`config.mk`:
```
export PLATFORM = asap7
export DESIGN_NAME = load_store_unit
export DESIGN_NICKNAME = d
export VERILOG_FILES = /design/src/rtl/load_store_unit.sv
export SDC_FILE = /design/constraint.sdc
export NUM_CORES = 1
export LEC_CHECK = 0
export BUFFER_PORTS_ARGS = -buffer_cell BUFx2_ASAP7_75t_R
export CAP_MARGIN = 25
export CORE_ASPECT_RATIO = 1.2
export CORE_MARGIN = 0.75
export CORE_UTILIZATION = 40
export CORNER = WC
export DETAILED_ROUTE_END_ITERATION = 8
export GPL_ROUTABILITY_DRIVEN = 0
export GPL_TIMING_DRIVEN = 1
export PLACE_DENSITY = 0.74
export SYNTH_ARGS = -nofsm -noshare
export SYNTH_HDL_FRONTEND = slang
export SYNTH_SLANG_ARGS = --single-unit
export TNS_END_PERCENT = 50
```
`constraint.sdc`:
```
# times in ps, capacitances in fF
create_clock -name clk -period 420 [get_ports clk]
set_input_delay 42 -clock clk [delete_from_list [all_inputs] [get_ports clk]]
set_output_delay 42 -clock clk [all_outputs]
set_load 10 [all_outputs]
```
`src/rtl/load_store_unit.sv`:
```
// Memory stage: drives the data-memory request/grant/response handshake
// and returns lane-extracted, extended load results to writeback.
module load_store_unit #(
    parameter int WIDTH = 32
) (
    input  logic               clk,
    input  logic               rst_n,
    input  logic               ex_valid,
    output logic               ex_ready,
    input  logic               MemRead,
    input  logic               MemWrite,
    input  logic [2:0]         funct3,
    input  logic [WIDTH-1:0]   ALUResult,
    input  logic [WIDTH-1:0]   WriteData,
    input  logic [4:0]         rd,
    output logic               mem_req,
    output logic               mem_we,
    output logic [WIDTH-1:0]   mem_addr,
    output logic [WIDTH-1:0]   mem_wdata,
    output logic [WIDTH/8-1:0] mem_be,
    input  logic               mem_gnt,
    input  logic               mem_rvalid,
    input  logic [WIDTH-1:0]   mem_rdata,
    output logic               wb_valid,
    output logic [4:0]         wb_rd,
    output logic [WIDTH-1:0]   wb_data,
    output logic               fault
);

    localparam logic [1:0] IDLE = 2'd0;
    localparam logic [1:0] REQ  = 2'd1;
    localparam logic [1:0] WAIT = 2'd2;

    logic [1:0]         state;
    logic [2:0]         f3_q;
    logic [1:0]         off_q;
    logic [4:0]         rd_q;
    logic               accept;
    logic               unsupported;
    logic               misaligned;
    logic               bad;
    logic [WIDTH/8-1:0] be_n;
    logic [WIDTH-1:0]   wdata_n;
    logic [7:0]         lbyte;
    logic [15:0]        lhalf;
    logic               sext;
    logic [WIDTH-1:0]   ldata;

    assign ex_ready = (state == IDLE);
    assign accept   = ex_valid & ex_ready & (MemRead | MemWrite);

    // 011/111 via the low bits, 110 explicitly; stores have no unsigned forms
    assign unsupported = (funct3[1:0] == 2'b11)
                       | (funct3 == 3'b110)
                       | (MemWrite & funct3[2]);

    assign misaligned = ((funct3[1:0] == 2'b01) & ALUResult[0])
                      | ((funct3[1:0] == 2'b10) & (|ALUResult[1:0]));

    assign bad = unsupported | misaligned;

    always_comb begin
        be_n    = 4'b1111;
        wdata_n = WriteData;
        case (funct3[1:0])
            2'b00: begin
                be_n    = 4'b0001 << ALUResult[1:0];
                wdata_n = {4{WriteData[7:0]}};
            end
            2'b01: begin
                be_n    = 4'b0011 << ALUResult[1:0];
                wdata_n = {2{WriteData[15:0]}};
            end
            default: begin
                be_n    = 4'b1111;
                wdata_n = WriteData;
            end
        endcase
    end

    always_comb begin
        lbyte = mem_rdata[{off_q, 3'b000} +: 8];
        lhalf = off_q[1] ? mem_rdata[31:16] : mem_rdata[15:0];
        sext  = ~f3_q[2];
        ldata = '0;
        unique case (1'b1)
            f3_q[1]: ldata = mem_rdata;
            f3_q[0]: ldata = {{(WIDTH-16){lhalf[15] & sext}}, lhalf};
            default: ldata = {{(WIDTH-8){lbyte[7] & sext}}, lbyte};
        endcase
    end

    always_ff @(posedge clk or negedge rst_n) begin
        if (!rst_n) begin
            state     <= IDLE;
            mem_req   <= 1'b0;
            mem_we    <= 1'b0;
            mem_addr  <= '0;
            mem_wdata <= '0;
            mem_be    <= '0;
            wb_valid  <= 1'b0;
            wb_rd     <= '0;
            wb_data   <= '0;
            fault     <= 1'b0;
            f3_q      <= '0;
            off_q     <= '0;
            rd_q      <= '0;
        end else begin
            wb_valid <= 1'b0;
            fault    <= 1'b0;
            case (state)
                IDLE: begin
                    if (accept) begin
                        if (bad) begin
                            fault <= 1'b1;
                        end else begin
                            state     <= REQ;
                            mem_req   <= 1'b1;
                            mem_we    <= MemWrite;
                            mem_addr  <= {ALUResult[WIDTH-1:2], 2'b00};
                            mem_wdata <= wdata_n;
                            mem_be    <= be_n;
                            f3_q      <= funct3;
                            off_q     <= ALUResult[1:0];
                            rd_q      <= rd;
                        end
                    end
                end
                REQ: begin
                    if (mem_gnt) begin
                        mem_req <= 1'b0;
                        state   <= mem_we ? IDLE : WAIT;
                    end
                end
                WAIT: begin
                    if (mem_rvalid) begin
                        wb_valid <= 1'b1;
                        wb_data  <= ldata;
                        wb_rd    <= rd_q;
                        state    <= IDLE;
                    end
                end
                default: state <= IDLE;
            endcase
        end
    end

endmodule

```
==> out/results.ini, run 1 <==
[detailed_routing]
first_pass_iters=4
wire_per_inst_um=2.00
ant_nets=0
drtIter0Drc=215
drt-total-wl_mm=2.70
drc=0
num_vias=8948
vias_per_cell=6.62

[critical_path]
criticalPathCategory=reg -> reg
worstPathArrival_ps=502
critical_path_required_ps=505
crit_path_end_kind=flop
crit_path_max_fanout=12
start_kind=flop

[synthesis]
synth_cell_type_count=31
yosysTopAreaCell=DFFASRHQNx1
synth_top_area_frac=0.454
synthFlopType=DFFASRHQNx1
yosysMostFrequentCell=INVx1
ys_seq_elements=119
netlist_instances=706
syn_avg_cell_area_sq_um=0.141
synth_common_cells=INVx1, DFFASRHQNx1, AO21x1
syn_area_sq_um=99.5
synth.area.top_cells=DFFASRHQNx1, AO21x1, OA21x2, INVx1, AO221x1
synth-async-reset-ratio=1.00
synth-seq-area-share=0.454
ys_warn_count=1

[clocking]
cts_root_buf=BUFx4
insertion_delay_ps=123
cts_buffer_depth=2
clk_pin_slew_ps=23
cts_setup_buffers=0
cts_buffers=17
tritoncts=built
cts_max_level=4
numClockSinks=119

[die]
start_util=0.407
ios=221
die-area_sq_um=298
rows=63
die_h_um=18.8
die_w_um=15.9
core_sq_um=244

[sta]
slew_headroom=0.453
timing.hold.ws_ps=4.14
period_minus_slack_ps=416
max_freq_mhz=2400
worst_slack_ps=3.59
rsz0062_at_grt=true
setup_violations=0
clock_skew_ps=7.35
post-route-period-util=0.991
final_hold_viol_count=0
slew_viol_final=0
worst_pin_slew_ps=175

[global_route]
grt_pass1_vias=8301
grt-busiest-layer=M2
grt_overflow=0
grt_usage=0.110
grt_max_degree=45
use_m4=0.0428
use_m2=0.236
grt_pass1_wl_mm=4.14
use_m3=0.230

[place]
hpwl_mm=1.84
place_ws_ps=6.14
dpl.cell_count=1140
io_buffers=218
placed_cell_area_sq_um=122

[cells_and_area]
n_antenna_cell=0
fill_cells=1223
multiInputGateArea_sq_um=43.1
area_delta_synth_final_pct=41.0
ff_latch_area_sq_um=45.1
fin_cells=1351
drive_gt1_frac=0.482
final_nets=1323
fin_util=0.574
final_cell_area_sq_um=140

[outcome]
status=finished, final reports clean

[pwr]
max-vdd-ir-drop_mv=3.59
p_leak_nw=1360
powerDensity_nw_per_um2=11000

[run]
max-cap-violations=0

[hold_path]
hp-class=in -> reg

## per-stage QoR
| stage | total power, W | setup TNS (ps) |
|---|---|---|
| 2_1_floorplan | 0.00108 | 0 |
| 3_3_place_gp | 0.00123 | 0 |
| 3_5_place_dp | 0.00124 | 0 |
| 4_1_cts | 0.00154 | 0 |
| 5_1_grt | 0.00158 | -0.979 |
| 6_report | 0.00154 | 0 |
## flip-flops by register name, summed over array words and instances (netlist names)
register   count
mem_addr      30
off_q          2
fault          1
wb_rd          5
f3_q           3
rd_q           5
wb_data       32
wb_valid       1
mem_wdata     32
mem_be         4
mem_we         1
state          2
mem_req        1
## report_power, final
part	internal [W]	leakage [nW]	switching, W	total [W]
registers	0.000382	289	0.0000432	0.000426
clock network	0.000158	96.5	0.000121	0.000280
logic	0.000276	973	0.000556	0.000833
## kinds of logic after synthesis
logic type,after synthesis,synth area share
AOI/OAI and AO/OA,266,0.325
buffers and inverters,199,0.113
and+or+nand+nor,120,0.107
DFF,119,0.454
other,2,0.000880
## final timing paths
check                           cells past startpoint        start  slack [ps]             to
worst max-delay path                                5     state[1]           4  mem_wdata[23]
max in group asynchronous                           5        rst_n         335  mem_wdata[11]
min in group asynchronous                           5        rst_n          20    mem_addr[9]
worst min register to register                      1  wb_data[10]          84    wb_data[10]
worst min-delay path                                5      mem_gnt           4        mem_req
worst max register to register                      5     state[1]           4  mem_wdata[23]
## layout make-up
cell class | instances | area share
Sequential cell | 119 | 0.322
Multi-Input combinational cell | 386 | 0.307
Timing Repair Buffer | 428 | 0.228
Inverter | 139 | 0.0435
Tie cell | 121 | 0.0378
Clock buffer | 19 | 0.0267
Tap cell | 126 | 0.0262
Clock inverter | 13 | 0.00842
## metal layers
metal | wire length [um] | vias up | share of wire
M1 | - | 3290 | -
M2 | 880 | 4814 | 0.33
M3 | 1360 | 720 | 0.51
M4 | 350 | 124 | 0.13
M5 | 103 | 0 | 0.038
M6 | 0 | 0 | 0
M7 | 0 | - | 0
## placed cells by master (no fill, tap or decap), drive strengths merged, types with 22 or more instances in the layout
master       n
AND3        36
AND2        22
TIEHI      119
AO221       26
INV        152
DFFASRHQN  119
NAND2       40
OA21        64
AO21        87
BUF        447
## worst max-delay path, cell delays in order (launching register included)
cell,delay [ps]
DFFASRHQNx1,126
AND2x4,51
OA211x2,80
OA211x2,69
BUFx2,32
AOI22x1,20
## timing repair
| action | CTS | global route |
|---|---|---|
| setup endpoints to repair | 0 | 23 |
| endpoints found under the hold margin | 145 | 7 |
| hold buffers | 173 | 6 |
Note: power is estimated with default switching activity, not from simulation.
==> run 2, diff against run 1 <==
PLACE_DENSITY = unset   (was 0.74)
PLACE_DENSITY_LB_ADDON = 0.25   (was unset)
clock period = 534 ps   (was 420 ps; I/O delays follow)
==> out/results.ini, run 2 (synthesis gave the netlist of run 1 again) <==
[outcome]
status=finished, final reports clean

[critical_path]
cp_slowest_cell=DFFASRHQNx1
cpMostUsedCell=BUFx2
worstPathArrival_ps=573
r2r-start=state[0]
critPathMaxStageDelay_ps=115
ff2ff_path_depth=7
critical_path_required_ps=622
crit_path_max_fanout=29
reg2reg_to=wb_data[14]
start_kind=flop
crit_path_end_kind=flop
reg2reg_slack_ps=49
criticalPathCategory=reg -> reg
crit_chain=INVx1 > OR3x1 > BUFx3 > AOI221x1 > BUFx2 > AOI22x1 > BUFx2

[global_route]
grt_pass1_wl_mm=3.98
grt_pass1_vias=7952
grt_usage=0.107
grt_max_degree=59
grt_overflow=0

[pwr]
powerDensity_nw_per_um2=8930
p_leak_nw=1280
max-vdd-ir-drop_mv=3.36

[detailed_routing]
drc=0
drt-total-wl_mm=2.62
first_pass_iters=4
vias_per_cell=6.55
num_vias=8437
wire_per_inst_um=2.03
ant_nets=0
drtIter0Drc=257

[clocking]
numClockSinks=119
cts_buffers=17
cts_max_level=4
cts_setup_buffers=0
clk_pin_slew_ps=21
insertion_delay_ps=122
cts_buffer_depth=2
cts_root_buf=BUFx4
tritoncts=built

[sta]
setup_violations=0
fin_setup_tns_ps=0
post-route-period-util=0.908
worst_pin_slew_ps=225
clock_skew_ps=7.23
slew_viol_final=0
period_minus_slack_ps=485
rsz0062_at_grt=false
max_freq_mhz=2060
worst_slack_ps=48.9
final_hold_viol_count=0
slew_headroom=0.298

[cells_and_area]
ff_latch_area_sq_um=45.1
n_antenna_cell=0
drive_gt1_frac=0.453
multiInputGateArea_sq_um=43.1
largestRegisters=mem_wdata (32), wb_data (32), mem_addr (30)
fill_cells=1307
layout_common_cells=BUFx2, INVx1, DFFASRHQNx1, TIEHIx1, AO21x1
layout_commonest_cell=BUFx2
final_nets=1261
area_delta_synth_final_pct=36.3
final_cell_area_sq_um=136

[die]
ios=221
rows=63
die_w_um=15.9
die_h_um=18.8
start_util=0.407
core_sq_um=244
die-area_sq_um=298

[hold_path]
worstHoldStart=WriteData[5]
min_path_cells=4
hp-class=in -> reg
min_delay_worst_endpoint=mem_wdata[5]

[place]
placed_cell_area_sq_um=121
place_ws_ps=66.4
hpwl_mm=1.83
io_buffers=218

[run]
max-cap-violations=0

-- run 2: cell count changes in the layout (fill, tap and decap cells not counted), moves of 3 or more --
| cell | delta |
|---|---|
| INVx5 | -3 |
| BUFx2 | -52 |
| BUFx10 | +3 |
| BUFx3 | -3 |
| INVx4 | -3 |
| BUFx6f | -3 |
-- run 2: layout make-up --
class,instances,share of cell area
Multi-Input combinational cell,386,0.318
Inverter,139,0.0450
Clock inverter,5,0.00280
Timing Repair Buffer,366,0.200
Clock buffer,26,0.0353
Sequential cell,119,0.333
Tap cell,126,0.0271
Tie cell,121,0.0390
-- run 2: timing repair --
action | CTS | global route
hold buffers | 107 | 21
endpoints found under the setup margin | 0 | 1
endpoints found under the hold margin | 135 | 21
-- run 2: worst max-delay path by stage --
stage | slack [ps] | start | cells past startpoint | endpoint
6_report | 49 | state[0] | 7 | wb_data[14]
3_3_place_gp | 72 | off_q[1] | 4 | wb_data[27]
5_1_grt | 29 | state[0] | 7 | wb_data[14]
3_5_place_dp | 66 | off_q[1] | 4 | wb_data[28]
2_1_floorplan | 105 | state[1] | 6 | mem_wdata[22]
4_1_cts | 31 | state[0] | 7 | wb_data[14]
-- run 2: routing by layer --
layer | wire length, um | track usage | vias to the layer above
M1 | - | - | 3165
M3 | 1340 | 0.227 | 628
M7 | 0 | 0 | -
M4 | 297 | 0.0382 | 131
M6 | 0 | 0 | 0
M5 | 114 | 0.0326 | 0
M2 | 873 | 0.226 | 4513
-- run 2: power breakdown --
group,leakage [nW],internal (W),switching [W],total [W]
Combinational,891,0.000211,0.000433,0.000645
Clock,103,0.000146,0.0000847,0.000231
Sequential,289,0.000301,0.0000337,0.000335
Total,1280,0.000658,0.000551,0.00121
-- run 2: per-stage QoR --
stage / hold slack, ps / util / std cells / total power (W)
4_1_cts: 0.0604 / 0.548 / 1267 / 0.00121
3_5_place_dp: 83.2 / 0.495 / 1129 / 0.000969
5_1_grt: 0.196 / 0.555 / 1288 / 0.00125
3_3_place_gp: 83.5 / 0.495 / 1129 / 0.000967
6_report: 4.43 / 0.555 / 1288 / 0.00121
2_1_floorplan: 25.2 / - / 825 / 0.000847
-- run 2: critical path, delay by kind of cell (launching register included) --
family / cells / cell delay [ps]
DFF: 1 / 115
AOI/OAI and AO/OA: 2 / 60
buffers and inverters: 4 / 201
and+or+nand+nor: 1 / 69
